--- src/rtl/diagonal_coord_tag.sv ---
// Tags a diagonal-ordered sample stream with (x,y,z,t) coordinates and a computed last flag.
// Optional COORD_CHECK_EN adds a sticky err_last output comparing input last against the computed one.
module diagonal_coord_tag #(
  parameter int MAX_X_WIDTH = 10,
  parameter int MAX_Y_WIDTH = 8,
  parameter int MAX_Z_WIDTH = 9,
  parameter int MAX_T_WIDTH = 18,
  parameter int DATA_WIDTH  = 16
) (
  input  logic                   clk,
  input  logic                   rst,
  input  logic [MAX_X_WIDTH-1:0] cfg_max_x,
  input  logic [MAX_Y_WIDTH-1:0] cfg_max_y,
  input  logic [MAX_Z_WIDTH-1:0] cfg_max_z,
  input  logic [MAX_T_WIDTH-1:0] cfg_max_t,
  input  logic [DATA_WIDTH-1:0]  axis_input_d,
  input  logic [5:0]             axis_input_flags,
  input  logic                   axis_input_last,
  input  logic                   axis_input_valid,
  output logic                   axis_input_ready,
  output logic [DATA_WIDTH-1:0]  axis_output_d,
  output logic [5:0]             axis_output_flags,
  output logic [MAX_X_WIDTH-1:0] axis_output_x,
  output logic [MAX_Y_WIDTH-1:0] axis_output_y,
  output logic [MAX_Z_WIDTH-1:0] axis_output_z,
  output logic [MAX_T_WIDTH-1:0] axis_output_t,
  output logic                   axis_output_diag_first,
  output logic                   axis_output_last,
  output logic                   axis_output_valid,
  input  logic                   axis_output_ready,
  output logic                   finished
`ifdef COORD_CHECK_EN
  ,
  output logic                   err_last
`endif
);

  typedef enum logic [1:0] {IDLE, RUN, DONE} state_t;
  state_t state_q, state_d;

  logic [MAX_Z_WIDTH-1:0] z_q, z_d, zs_q, zs_d;
  logic [MAX_T_WIDTH-1:0] t_q, t_d, st_q, st_d;
  logic [MAX_X_WIDTH-1:0] x_q, x_d, sx_q, sx_d, x_inc, sx_inc;
  logic [MAX_Y_WIDTH-1:0] y_q, y_d, sy_q, sy_d, y_inc, sy_inc;
  logic first_q, first_d;
  logic in_hs, out_hs, diag_end, tag_last;

  // cfg_max_y only bounds the frame implicitly through cfg_max_t.
  logic unused_cfg;
  assign unused_cfg = ^cfg_max_y;

  assign finished         = (state_q == DONE);
  assign axis_input_ready = rst && !finished && (!axis_output_valid || axis_output_ready);
  assign in_hs            = axis_input_valid && axis_input_ready;
  assign out_hs           = axis_output_valid && axis_output_ready;
  assign diag_end         = (z_q == '0) || (t_q == cfg_max_t);
  assign tag_last         = (z_q == cfg_max_z) && (t_q == cfg_max_t);

  // t+1 as a raster step: wrap x at max_x and carry into y.
  assign x_inc  = (x_q == cfg_max_x)  ? '0 : x_q + 1'b1;
  assign y_inc  = (x_q == cfg_max_x)  ? y_q + 1'b1 : y_q;
  assign sx_inc = (sx_q == cfg_max_x) ? '0 : sx_q + 1'b1;
  assign sy_inc = (sx_q == cfg_max_x) ? sy_q + 1'b1 : sy_q;

  always_comb begin
    state_d = state_q;
    case (state_q)
      IDLE:    if (in_hs) state_d = RUN;
      RUN:     if (out_hs && axis_output_last) state_d = DONE;
      default: state_d = DONE;
    endcase
  end

  // Registers hold the tag for the next accepted sample; zs is the start z of the current diagonal.
  always_comb begin
    z_d = z_q; t_d = t_q; x_d = x_q; y_d = y_q;
    zs_d = zs_q; st_d = st_q; sx_d = sx_q; sy_d = sy_q;
    first_d = first_q;
    if (in_hs) begin
      first_d = diag_end;
      if (!diag_end) begin
        z_d = z_q - 1'b1; t_d = t_q + 1'b1; x_d = x_inc; y_d = y_inc;
      end else if (zs_q != cfg_max_z) begin
        zs_d = zs_q + 1'b1; z_d = zs_q + 1'b1;
        t_d = '0; x_d = '0; y_d = '0; st_d = '0; sx_d = '0; sy_d = '0;
      end else begin
        z_d = cfg_max_z;
        st_d = st_q + 1'b1; sx_d = sx_inc; sy_d = sy_inc;
        t_d = st_q + 1'b1;  x_d = sx_inc;  y_d = sy_inc;
      end
    end
  end

  always_ff @(posedge clk or negedge rst) begin
    if (!rst) begin
      state_q <= IDLE;
      z_q <= '0; t_q <= '0; x_q <= '0; y_q <= '0;
      zs_q <= '0; st_q <= '0; sx_q <= '0; sy_q <= '0;
      first_q <= 1'b1;
      axis_output_valid <= 1'b0;
      axis_output_d <= '0; axis_output_flags <= '0;
      axis_output_x <= '0; axis_output_y <= '0; axis_output_z <= '0; axis_output_t <= '0;
      axis_output_diag_first <= 1'b0; axis_output_last <= 1'b0;
    end else begin
      state_q <= state_d;
      z_q <= z_d; t_q <= t_d; x_q <= x_d; y_q <= y_d;
      zs_q <= zs_d; st_q <= st_d; sx_q <= sx_d; sy_q <= sy_d;
      first_q <= first_d;
      if (in_hs) begin
        axis_output_valid      <= 1'b1;
        axis_output_d          <= axis_input_d;
        axis_output_flags      <= axis_input_flags;
        axis_output_x          <= x_q;
        axis_output_y          <= y_q;
        axis_output_z          <= z_q;
        axis_output_t          <= t_q;
        axis_output_diag_first <= first_q;
        axis_output_last       <= tag_last;
      end else if (axis_output_ready) begin
        axis_output_valid <= 1'b0;
      end
    end
  end

`ifdef COORD_CHECK_EN
  always_ff @(posedge clk or negedge rst) begin
    if (!rst)                                      err_last <= 1'b0;
    else if (in_hs && (axis_input_last != tag_last)) err_last <= 1'b1;
  end
`else
  logic unused_last;
  assign unused_last = axis_input_last;
`endif

endmodule

--- config.mk ---
export PLATFORM = ihp-sg13g2
export DESIGN_NAME = diagonal_coord_tag
export DESIGN_NICKNAME = d
export VERILOG_FILES = /design/src/rtl/diagonal_coord_tag.sv
export SDC_FILE = /design/constraint.sdc
export NUM_CORES = 1
export LEC_CHECK = 0
export ABC_AREA = 1
export ABC_CLOCK_PERIOD_IN_PS = 3800
export BUFFER_PORTS_ARGS = -buffer_cell sg13g2_buf_4
export CAP_MARGIN = 20
export CORE_ASPECT_RATIO = 0.75
export CORE_UTILIZATION = 55
export CTS_BUF_LIST = sg13g2_buf_4
export DETAILED_ROUTE_END_ITERATION = 8
export PLACE_DENSITY = 0.82
export SLEW_MARGIN = 25
export SYNTH_ARGS = -nofsm -noshare
export SYNTH_HDL_FRONTEND = slang
export SYNTH_SLANG_ARGS = --single-unit
--- constraint.sdc ---
create_clock -name clk -period 3.8 [get_ports clk]
set_input_delay 0.76 -clock clk [delete_from_list [all_inputs] [get_ports clk]]
set_output_delay 0.76 -clock clk [all_outputs]
set_load 0.005 [all_outputs]
After elaboration in Yosys (flattened, before gate mapping)
Cells that the tools add are included.

storage, ports and cells
  output and inout port bits = 72
  register bits after elaboration = 163
  bits of input ports = 72
  word-level logic and storage cells = 71

cells by class
  mux-type cells = 17
  eq/ne operators = 9
  reductions and logical operators = 18
  $add $sub $neg = 8

operators by type and width
  cell                   count
  $mux 10                4
  $add 18x1->18 const B  2
  $mux 18                2
  $mux 8                 4
  $add 10x1->10 const B  2
  $eq 10x10->1           2
  $eq 18x18->1           1
  $mux 9                 2
  $add 8x1->8 const B    2
  $add 9x1->9 const B    1
  $eq 9x9->1             1
  $logic_not 9->1        1
  $ne 9x9->1             1
  $sub 9x1->9 const B    1
  $logic_and 1x1->1      6
  $reduce_and 2->1       3
  $mux 2                 2
  $ne 2x2->1 const B     2
  $pmux 2 s2             1
  $reduce_bool 2->1      2
  $reduce_and 3->1       1
  $eq 2x1->1 const B     1
  $eq 2x2->1 const B     1
  $logic_not 1->1        2
  3 further kinds        5

Logic depth before layout (Yosys ltp)
Gate-level depths: netlist of the first run.

  depth after elaboration = 7
  depth in mapped cells = 16
  depth with buffers taken out = 15

Least setup slack after synthesis of the first run
No wires, ideal clock.

  path type = in2reg
  start = input port cfg_max_z[5]
  end = register st_q[15]
  required time = 3.670 ns
  path buffers = 2
  setup time = 0.130 ns
  setup slack = 1.814 ns
  cell stages on the path = 12
  arrival time = 1.856 ns
  cells stage by stage = xor2_1 > nor4_1 > nand3_1 > nor2_2 > inv_1 > nor2_2 > nand2_1 > buf_4 > inv_1 > buf_4 > nand3_1 > o21ai_1

between the ends
  word-level cells in the longest chain between the ends = 2

RTL lines
  what                  RTL line  source
  from (decl)           14        input logic [MAX_Z_WIDTH-1:0] cfg_max_z,
  $ne 9x9->1            83        end else if (zs_q != cfg_max_z) begin
  $mux 18               83
  to (signal assigned)  98        zs_q <= '0; st_q <= '0; sx_q <= '0; sy_q <= '0;
  to (signal assigned)  107       zs_q <= zs_d; st_q <= st_d; sx_q <= sx_d; sy_q <= sy_d;
  to (decl)             42        logic [MAX_T_WIDTH-1:0] t_q, t_d, st_q, st_d;

No other way between the ends.
A chain may end at the register's enable or synchronous reset.

Worst setup path in the final report of the first run
  start = input port cfg_max_t[11]
  end = register st_q[12]

between the ends
  word-level cells in the longest chain between the ends = 3

RTL lines
  what                               RTL line  source
  from (decl)                        15        input logic [MAX_T_WIDTH-1:0] cfg_max_t,
  $eq 18x18->1                       56        assign diag_end = (z_q == '0) || (t_q == cfg_max_t);
  $logic_or 1x1->1                   56
  $reduce_and 2->1 (no source line)  n/a

No other way between the ends.

==> results of run 1 <==
[worst max-delay path, delay by kind of cell]
kind | cells | cell delay (ns)
buffers and inverters | 4 | 0.53
AOI/OAI and AO/OA | 1 | 0.08
xor gates and xnor gates | 1 | 0.09
and+or+nand+nor | 7 | 1.18
[logic make-up (layout without fill, tap and decap cells)]
group	after synthesis	count (layout)	synth area share, %
simple gates	348	348	19.7
flops	163	163	53.5
compound gates	154	154	9.88
buf+inv	149	366	6.39
xor+xnor	73	73	7.10
mux	28	28	3.41
[sequential cells by signal, summed over array words and instances (netlist names)]
| register | cells |
|---|---|
| axis_output_valid | 1 |
| t_q | 18 |
| axis_output_flags | 6 |
| axis_output_x | 10 |
| axis_output_t | 18 |
| sx_q | 10 |
| axis_output_last | 1 |
| axis_output_z | 9 |
| zs_q | 9 |
| x_q | 10 |
| st_q | 18 |
| first_q | 1 |
| state_q | 2 |
| axis_output_y | 8 |
| z_q | 9 |
| axis_output_diag_first | 1 |
| axis_output_d | 16 |
| sy_q | 8 |
| y_q | 8 |
[metrics by stage]
step	instance area [sq um]	setup WS, ns
floorplan	14900	1.81
global placement	17000	1.03
detailed placement	17000	0.976
CTS	17700	1.38
global route	17700	1.20
finish	17700	1.41
[path summary, 6_finish.rpt]
check / startpoint / to / slack (ns)
min reg2reg: first_q$_DFFE_PN1P_ / axis_output_diag_first$_DFFE_PN0P_ / 0.29
min: first_q$_DFFE_PN1P_ / axis_output_diag_first$_DFFE_PN0P_ / 0.29
max: cfg_max_t[11] / st_q[12]$_DFFE_PN0P_ / 1.41
min in group asynchronous: rst / zs_q[8]$_DFFE_PN0P_ / 0.59
max in group asynchronous: rst / axis_output_d[6]$_DFFE_PN0P_ / 2.21
max reg2reg: t_q[15]$_DFFE_PN0P_ / st_q[12]$_DFFE_PN0P_ / 1.58
[power by group]
part / internal [W] / switching (W)
combinational: 0.000112 / 0.0000962
clock: 0.000473 / 0.000417
sequential: 0.00234 / 0.0000294
total: 0.00292 / 0.000542
[cells in the mapped netlist (all sizes together)]
cell type  number
inv           113
buf            36
o21ai         113
nand2         162
nand3          66
xor2           22
nor4            9
nand2b         15
xnor2          51
a21o           10
mux2           28
nor3           21
and2            1
a21oi          15
a221oi          3
dfrbpq        163
nor2           54
nand4          10
nor2b           7
nand3b          3
a22oi          13
[layer usage]
metal,global-route usage (%),vias to the layer above
Metal3,17.0,127
Metal4,0.292,0
Metal2,22.0,3007
Metal5,0,-
Metal1,-,3565
[area by class of cell]
type                            instances  area (sq um)  area share, %
Multi-Input combinational cell        603          5980           33.7
Inverter                              113           628           3.54
Timing Repair Buffer                  201          2430           13.7
Sequential cell                       163          7990           45.0
Clock inverter                          3          16.3         0.0920
Clock buffer                           49           711           4.01
[layout by cell type, fill, tap and decap left out, types with 13 or more instances in the layout]
cell type | Yosys | layout
buf_4 | 5 | 183
dfrbpq_1 | 163 | 163
nand2_1 | 155 | 155
o21ai_1 | 113 | 113
inv_1 | 108 | 111
buf_1 | 24 | 67
nand3_1 | 66 | 66
xnor2_1 | 51 | 51
nor2_1 | 42 | 42
mux2_1 | 28 | 28
xor2_1 | 22 | 22
a21oi_1 | 15 | 15
nand2b_1 | 14 | 14
nor3_1 | 14 | 14
a22oi_1 | 13 | 13
==> results.cfg, run 1 <==
[outcome]
violations = fanout limit
status = finished with violations

[synth]
syn_nets = 987
ys_seq_area_share_pct = 53.5
netlist_instances = 915
synth_top_area_share_pct = 53.5
yosysWarnings = 1
netlist_area_sq_um = 14900
synth_cell_types = 30
synth_area_leaders = dfrbpq_1 54%, nand2_1 7.5%, o21ai_1 6.9%
ys_ff_latch = 163
yosysTopAreaCell = dfrbpq_1
avgSynthCellArea_sq_um = 16.3

[route]
drtAntennaViolNets = 0
drtIter0Drc = 304
drt-pass1-iter-count = 6
via_per_inst = 5.92
wl_metal3_mm = 14.1
wirelength_mm = 28.6
topRoutingLayerUsed = Metal4
vias = 6699
wire_per_inst_um = 25.3
wl_metal2_mm = 13.8
drc = 0
route.metal4.wl_um = 675

[pwr]
worst_ir_drop_vdd_v = 0.00457
power-per-cell-area_nw_per_um2 = 195
power_leakage_nw = 664
p_total_w = 0.00346

[critical_path]
reg2reg_depth = 12
cp_max_fo = 8
worst_setup_path_end_kind = flop
critPathKind = in -> reg
crit_arrival_ns = 2.64
crit_required_ns = 4.06
path_cells = buf_4 -> xnor2_1 -> nand3_1 -> nor4_1 -> nand3_1 -> and2_1 -> nor2_2 -> nand2_1 -> inv_1 -> buf_1 -> buf_1 -> nand3_1 -> o21ai_1
critPathMostFrequentCell = nand3_1
crit_path_start_kind = input port
crit_slowest_cell = nand3_1
slowest_delay_ns = 0.27

[floorplan]
dieHeight_um = 178
io-pin-count = 144
taps = 0
die_w_um = 225
die_area_sq_um = 40000
num_rows = 37
start_util_pct = 56.2
core_area_sq_um = 26500

[place]
dp_cells = 1080
routabilityCongestion = 0.520
post-dp-hpwl_mm = 22.7
port-buffer-count = 134

[final_layout]
drive_above_1_share_pct = 19.0
final_nets = 1203
n_fill_cell = 1279
fin_util_pct = 66.9
area_delta_synth_final_pct = 19.0
diodes = 0
instances_no_fill = 1132

[worst_hold_path]
hold_path_class = reg -> reg
hold_depth = 1

[sta]
slew_headroom_pct = 82.6
rsz0062_at_grt = false
finalCritPeriodShare_pct = 62.8
fin_setup_tns_ns = 0
setup_violations = 0
fin_crit_ns = 2.39
final-max-slew-violation-count = 0
hold_slack_ns = 0.287
finalHoldViolations = 0
fin_skew_ns = 0.0108
fmax_ghz = 0.419
tightest_slew_ns = 0.437
drv_fanout = 1

[grt]
grt_antenna_before_repair = 0
grt_pass1_vias = 7005
grt_pass1_wl_mm = 45.3
grt_use_total_pct = 9.68
grt_max_degree = 17
overflow = 0

[cts]
cts_sinks = 163
cts.hold.buffers_added = 0
ctsHtreeMaxLevel = 5
root_buffer = buf_4
cts_inserted_buffers = 49
cts_tree = done
cts_setup_buffers = 0
cts_resized = 0
clk_latency_ns = 0.40
clk_path_buf_depth = 3
clk_pin_slew_ns = 0.04

[job]
drv_cap = 0
Power figures use the tool's default switching activity.
==> run 2, diff against run 1 <==
- ABC_AREA: 1 -> 0
- ABC_CLOCK_PERIOD_IN_PS: 3800 -> 2450
- PLACE_DENSITY: 0.82 -> 0.81
- clock period: 3.8 -> 2.45 ns (I/O delays scaled with it)
==> run 2 against run 1 <==
Compared with the run above:
- the run still ends with fanout limit unresolved
- clock skew rose by 0.0028 ns
- cell area grew 6.4%
- sequential cell count did not move
- die area is 9.0% higher
- worst setup slack worse by 0.92 ns
- cell count grew 0.44%
- critical path type is now reg -> reg
- largest power group unchanged
- wire length up 8.4%
- largest cell class unchanged
- synthesized area grew 11%
==> results.cfg, run 2 <==
[sta]
slew_headroom_pct = 86.2
fin_crit_ns = 1.95
finalCritPeriodShare_pct = 79.7
setup_violations = 0
fin_skew_ns = 0.0136
tightest_slew_ns = 0.346
hold_slack_ns = 0.278
final-max-slew-violation-count = 0
fmax_ghz = 0.512
drv_fanout = 1
finalHoldViolations = 0
fin_setup_tns_ns = 0
rsz0062_at_grt = false

[critical_path]
ff2ff_setup_slack_ns = 0.50
worst_setup_path_end_kind = flop
crit_arrival_ns = 2.23
regToRegEndpoint = st_q[17]$_DFFE_PN0P_
reg2reg_from = t_q[4]$_DFFE_PN0P_
slowest_delay_ns = 0.28
cp_max_fo = 8
path_cells = xnor2_1 -> nand4_1 -> nor4_2 -> a21oi_2 -> buf_1 -> buf_1 -> nand3b_1 -> nor3_1 -> a21o_1
crit_slowest_cell = dfrbpq_1
crit_path_start_kind = flop
critPathKind = reg -> reg
critPathMostFrequentCell = buf_1
reg2reg_depth = 9
crit_required_ns = 2.72

[grt]
grt_use_total_pct = 9.32
grt_antenna_before_repair = 0
grt_pass1_vias = 7300
overflow = 0
grt_pass1_wl_mm = 48.4
grt_max_degree = 17

[cts]
clk_path_buf_depth = 3
cts_resized = 0
ctsHtreeMaxLevel = 5
root_buffer = buf_4
cts_sinks = 163
clk_latency_ns = 0.39
cts_setup_buffers = 0
clk_pin_slew_ns = 0.04
cts.hold.buffers_added = 0
cts_tree = done
cts_inserted_buffers = 49

[synth]
synth_most_common_cell = dfrbpq_1
synth_cell_types = 35
syn_nets = 1021
ys_seq_area_share_pct = 48.2
ys_ff_latch = 163
netlist_instances = 949
synthTopCellsByCount = 163 x dfrbpq_1, 92 x o21ai_1, 77 x nand2_1, 65 x mux2_1, 63 x xnor2_1
netlist_area_sq_um = 16600
synth_area_leaders = dfrbpq_1 48%, mux2_1 7.1%, xnor2_1 5.5%
ys.flop_type = dfrbpq_1
synth_top_area_share_pct = 48.2
yosysWarnings = 1
avgSynthCellArea_sq_um = 17.4
yosysTopAreaCell = dfrbpq_1

[final_layout]
instances_no_fill = 1137
area_delta_synth_final_pct = 14.0
largestRegisters = axis_output_t: 18 flops, st_q: 18 flops, t_q: 18 flops
final_nets = 1208
diodes = 0
drive_above_1_share_pct = 17.8
mostFrequentLayoutCells = 185 x buf_4, 163 x dfrbpq_1, 92 x o21ai_1
fin_util_pct = 64.1
n_fill_cell = 1399
mostFrequentLayoutCell = buf_4

[place]
dp_cells = 1085
routabilityCongestion = 0.460
post-dp-hpwl_mm = 24.5
port-buffer-count = 134

[floorplan]
start_util_pct = 56.2
die_area_sq_um = 43600
dieHeight_um = 185
die_w_um = 235
num_rows = 39
taps = 0
core_area_sq_um = 29400
io-pin-count = 144

[worst_hold_path]
hold_path_class = reg -> reg
holdPathEnd = axis_output_diag_first$_DFFE_PN0P_
hold_depth = 1
min_from = first_q$_DFFE_PN1P_

[route]
drt-pass1-iter-count = 5
route.metal4.wl_um = 798
via_per_inst = 6.25
drtIter0Drc = 309
drc = 0
wl_metal2_mm = 16.0
vias = 7108
drtAntennaViolNets = 0
wl_metal3_mm = 14.2
wire_per_inst_um = 27.3
wirelength_mm = 31.0

[pwr]
p_total_w = 0.00719
power_leakage_nw = 790
power-per-cell-area_nw_per_um2 = 381
worst_ir_drop_vdd_v = 0.00990

[outcome]
status = finished with violations
violations = fanout limit

[job]
drv_cap = 0
## run 2: cell count changes after synthesis, sizes merged, moves of 14 or more
cell,previous run,this run
and2,1,15
xor2,22,44
nand2,162,78
inv,113,31
mux2,28,65
nand3,66,33
nand4,10,24
buf,36,92
a21oi,15,61
o21ai,113,92
## run 2: power by group
part | switching, W | internal, W
clock | 0.000656 | 0.000734
combinational | 0.000462 | 0.000690
sequential | 0.000364 | 0.00428
## run 2: logic make-up (layout without fill, tap and decap cells)
| logic type | count (synthesis) | after routing | synth area share, % |
|---|---|---|---|
| multiplexers | 65 | 65 | 7.12 |
| buffers and inverters | 123 | 311 | 7.48 |
| AO/OA/AOI/OAI | 184 | 184 | 10.7 |
| flip-flops | 163 | 163 | 48.2 |
| AND/OR/NAND/NOR | 307 | 307 | 17.1 |
| XOR/XNOR | 107 | 107 | 9.38 |
## run 2: critical path: cells and delay by family, from the launching register on
kind	cells	cell delay, ns
xor gates and xnor gates	1	0.14
AOI/OAI and AO/OA	2	0.26
DFF	1	0.28
and+or+nand+nor	4	0.86
buffers and inverters	2	0.30
## run 2: how the worst max path moves through the flow
stage | startpoint | cells past startpoint | slack [ns] | endpoint
after floorplan | cfg_max_t[15] | 10 | 0.78 | st_q[13]$_DFFE_PN0P_
after detailed placement | cfg_max_t[15] | 10 | 0.28 | st_q[5]$_DFFE_PN0P_
after CTS | t_q[4]$_DFFE_PN0P_ | 9 | 0.51 | st_q[5]$_DFFE_PN0P_
after global placement | cfg_max_t[15] | 10 | 0.30 | t_q[17]$_DFFE_PN0P_
final | t_q[4]$_DFFE_PN0P_ | 9 | 0.50 | st_q[17]$_DFFE_PN0P_
after global routing | t_q[4]$_DFFE_PN0P_ | 9 | 0.37 | st_q[17]$_DFFE_PN0P_
## run 2: metal layers
layer | global-route usage (%) | share of wire (%)
Metal2 | 22.6 | 52
Metal3 | 15.4 | 46
Metal4 | 0.101 | 2.6
Metal5 | 0 | 0.016
## run 2: layout make-up
cell class	count	area [sq um]	area share [%]
Sequential cell	163	7990	42.3
Timing Repair Buffer	228	2670	14.1
Inverter	31	169	0.894
Clock inverter	3	16.3	0.0865
Clock buffer	49	711	3.77
Multi-Input combinational cell	663	7330	38.8
## run 2: through the flow
step / setup slack, ns / cell area (sq um)
after floorplan: 0.775 / 16600
after global placement: 0.302 / 18200
after detailed placement: 0.278 / 18200
after CTS: 0.515 / 18900
after global routing: 0.372 / 18900
final: 0.497 / 18900
==> run 3, diff against run 2 <==
- ABC_CLOCK_PERIOD_IN_PS: 2450 -> 1800
- clock period: 2.45 -> 1.8 ns (I/O delays scaled with it)
==> run 3 against run 2 <==
Compared with the run above:
- the flow still finishes with violations (fanout limit)
- cell count rose by 3.0%
- sequential power rose by 35%
- worst setup slack got worse by 0.36 ns
- critical path type unchanged
- largest power group unchanged
==> results.cfg, run 3 (synthesis results as in run 2) <==
[route]
drtIter0Drc = 413
drt-pass1-iter-count = 5
drtAntennaViolNets = 0
wirelength_mm = 31.9
wire_per_inst_um = 27.2
via_per_inst = 6.26
vias = 7327
route.metal4.wl_um = 893
wl_metal3_mm = 14.4
wl_metal2_mm = 16.6
topRoutingLayerUsed = Metal5
drc = 0

[floorplan]
io-pin-count = 144
core_area_sq_um = 29400
dieHeight_um = 185
die_w_um = 235
start_util_pct = 56.2
die_area_sq_um = 43600
taps = 0
num_rows = 39

[job]
drv_cap = 0

[cts]
cts_inserted_buffers = 49
clk_latency_ns = 0.40
cts_sinks = 163
clk_pin_slew_ns = 0.04
clk_path_buf_depth = 3
cts_tree = done
ctsHtreeMaxLevel = 5
root_buffer = buf_4

[grt]
grt_max_degree = 17
grt_use_total_pct = 9.78
grt_antenna_before_repair = 0
overflow = 0
grt_pass1_wl_mm = 50.2
grt_pass1_vias = 7537

[sta]
tightest_slew_ns = 0.361
hold_slack_ns = 0.155
fin_crit_ns = 1.66
fmax_ghz = 0.602
setup_violations = 0
final-max-slew-violation-count = 0
fin_skew_ns = 0.0179
drv_fanout = 1
fin_ws_ns = 0.140
slew_headroom_pct = 85.6
finalCritPeriodShare_pct = 92.2
fin_setup_tns_ns = 0
finalHoldViolations = 0

[critical_path]
crit_slowest_cell = dfrbpq_1
crit_start = t_q[15]$_DFFE_PN0P_
critPathKind = reg -> reg
regToRegEndpoint = sx_q[6]$_DFFE_PN0P_
reg2reg_from = t_q[15]$_DFFE_PN0P_
worst_setup_path_end_kind = flop
ff2ff_setup_slack_ns = 0.14
crit_path_start_kind = flop
reg2reg_depth = 9
crit_arrival_ns = 1.92
slowest_delay_ns = 0.25
path_cells = xnor2_1 -> nand4_1 -> nor4_2 -> a21oi_2 -> nand2b_2 -> buf_4 -> buf_2 -> o21ai_1 -> o21ai_1
crit_required_ns = 2.06
endpoint = sx_q[6]$_DFFE_PN0P_
crit_family = simple AND/OR/NAND/NOR gates
critPathMostFrequentCell = o21ai_1
cp_max_fo = 8
crit_buf_inv = 2
cp.depth = 9

[worst_hold_path]
hold_path_class = in -> reg

[pwr]
power-per-cell-area_nw_per_um2 = 507
power_leakage_nw = 760
worst_ir_drop_vdd_v = 0.00782

[final_layout]
drive_above_1_share_pct = 20.7
area_delta_synth_final_pct = 16.8
diodes = 0
n_fill_cell = 1415
final_nets = 1242
largestRegisters = axis_output_t: 18 flops, st_q: 18 flops, t_q: 18 flops
mostFrequentLayoutCells = 195 x buf_4, 158 x dfrbpq_1, 92 x o21ai_1
mostFrequentLayoutCell = buf_4

[place]
pre_cts_slack_ns = -0.0864
port-buffer-count = 134
post-dp-hpwl_mm = 25.0
routabilityCongestion = 0.463

[outcome]
status = finished with violations
violations = fanout limit
run 3: layer usage:
metal   track usage (%)  vias up
Metal3             15.8      165
Metal1                -     3808
Metal4            0.172        3
Metal5                0        -
Metal2             24.0     3351
run 3: worst min-delay path by stage:
stage	start	endpoint	slack (ns)	depth (start not counted)
CTS	axis_input_d[12]	axis_output_d[12]$_DFFE_PN0P_	0.12	2
global route	axis_input_d[15]	axis_output_d[15]$_DFFE_PN0P_	0.1	2
floorplan	first_q$_DFFE_PN1P_	axis_output_diag_first$_DFFE_PN0P_	0.26	1
finish	axis_input_d[12]	axis_output_d[12]$_DFFE_PN0P_	0.15	2
detailed placement	first_q$_DFFE_PN1P_	axis_output_diag_first$_DFFE_PN0P_	0.28	1
global placement	first_q$_DFFE_PN1P_	axis_output_diag_first$_DFFE_PN0P_	0.27	1
run 3: area by class of cell:
class / count / area, sq um / area share, %
Sequential cell: 163 / 7990 / 41.3
Multi-Input combinational cell: 663 / 7340 / 37.9
Timing Repair Buffer: 262 / 3120 / 16.1
Clock buffer: 49 / 711 / 3.68
Inverter: 31 / 169 / 0.872
Clock inverter: 3 / 16.3 / 0.0844
run 3: worst register-to-register path: stages (launching register included):
cell and delay, ns:
dfrbpq_1 0.25, xnor2_1 0.13, nand4_1 0.16, nor4_2 0.21, a21oi_2 0.20, nand2b_2 0.17, buf_4 0.12, buf_2 0.12
o21ai_1 0.11, o21ai_1 0.08
run 3: power by group:
group / switching (W) / internal [W]
registers: 0.000454 / 0.00584
clock network: 0.000876 / 0.000998
logic: 0.000681 / 0.000970
run 3: metrics by stage:
stage | utilization [%] | instances | cell area (sq um) | total power, W
floorplan | - | 949 | 16600 | 0.00718
global placement | 63.1 | 1117 | 18600 | 0.00792
detailed placement | 63.1 | 1117 | 18600 | 0.00799
CTS | 65.6 | 1169 | 19300 | 0.00985
global route | 65.7 | 1171 | 19300 | 0.0102
finish | 65.7 | 1171 | 19300 | 0.00982
run 3: what timing repair did:
action / CTS / global route
hold endpoints to repair: 0 / 0
setup endpoints to repair: 0 / 71
resized for setup: 0 / 7
setup buffers: 0 / 2
hold buffers: 0 / 0
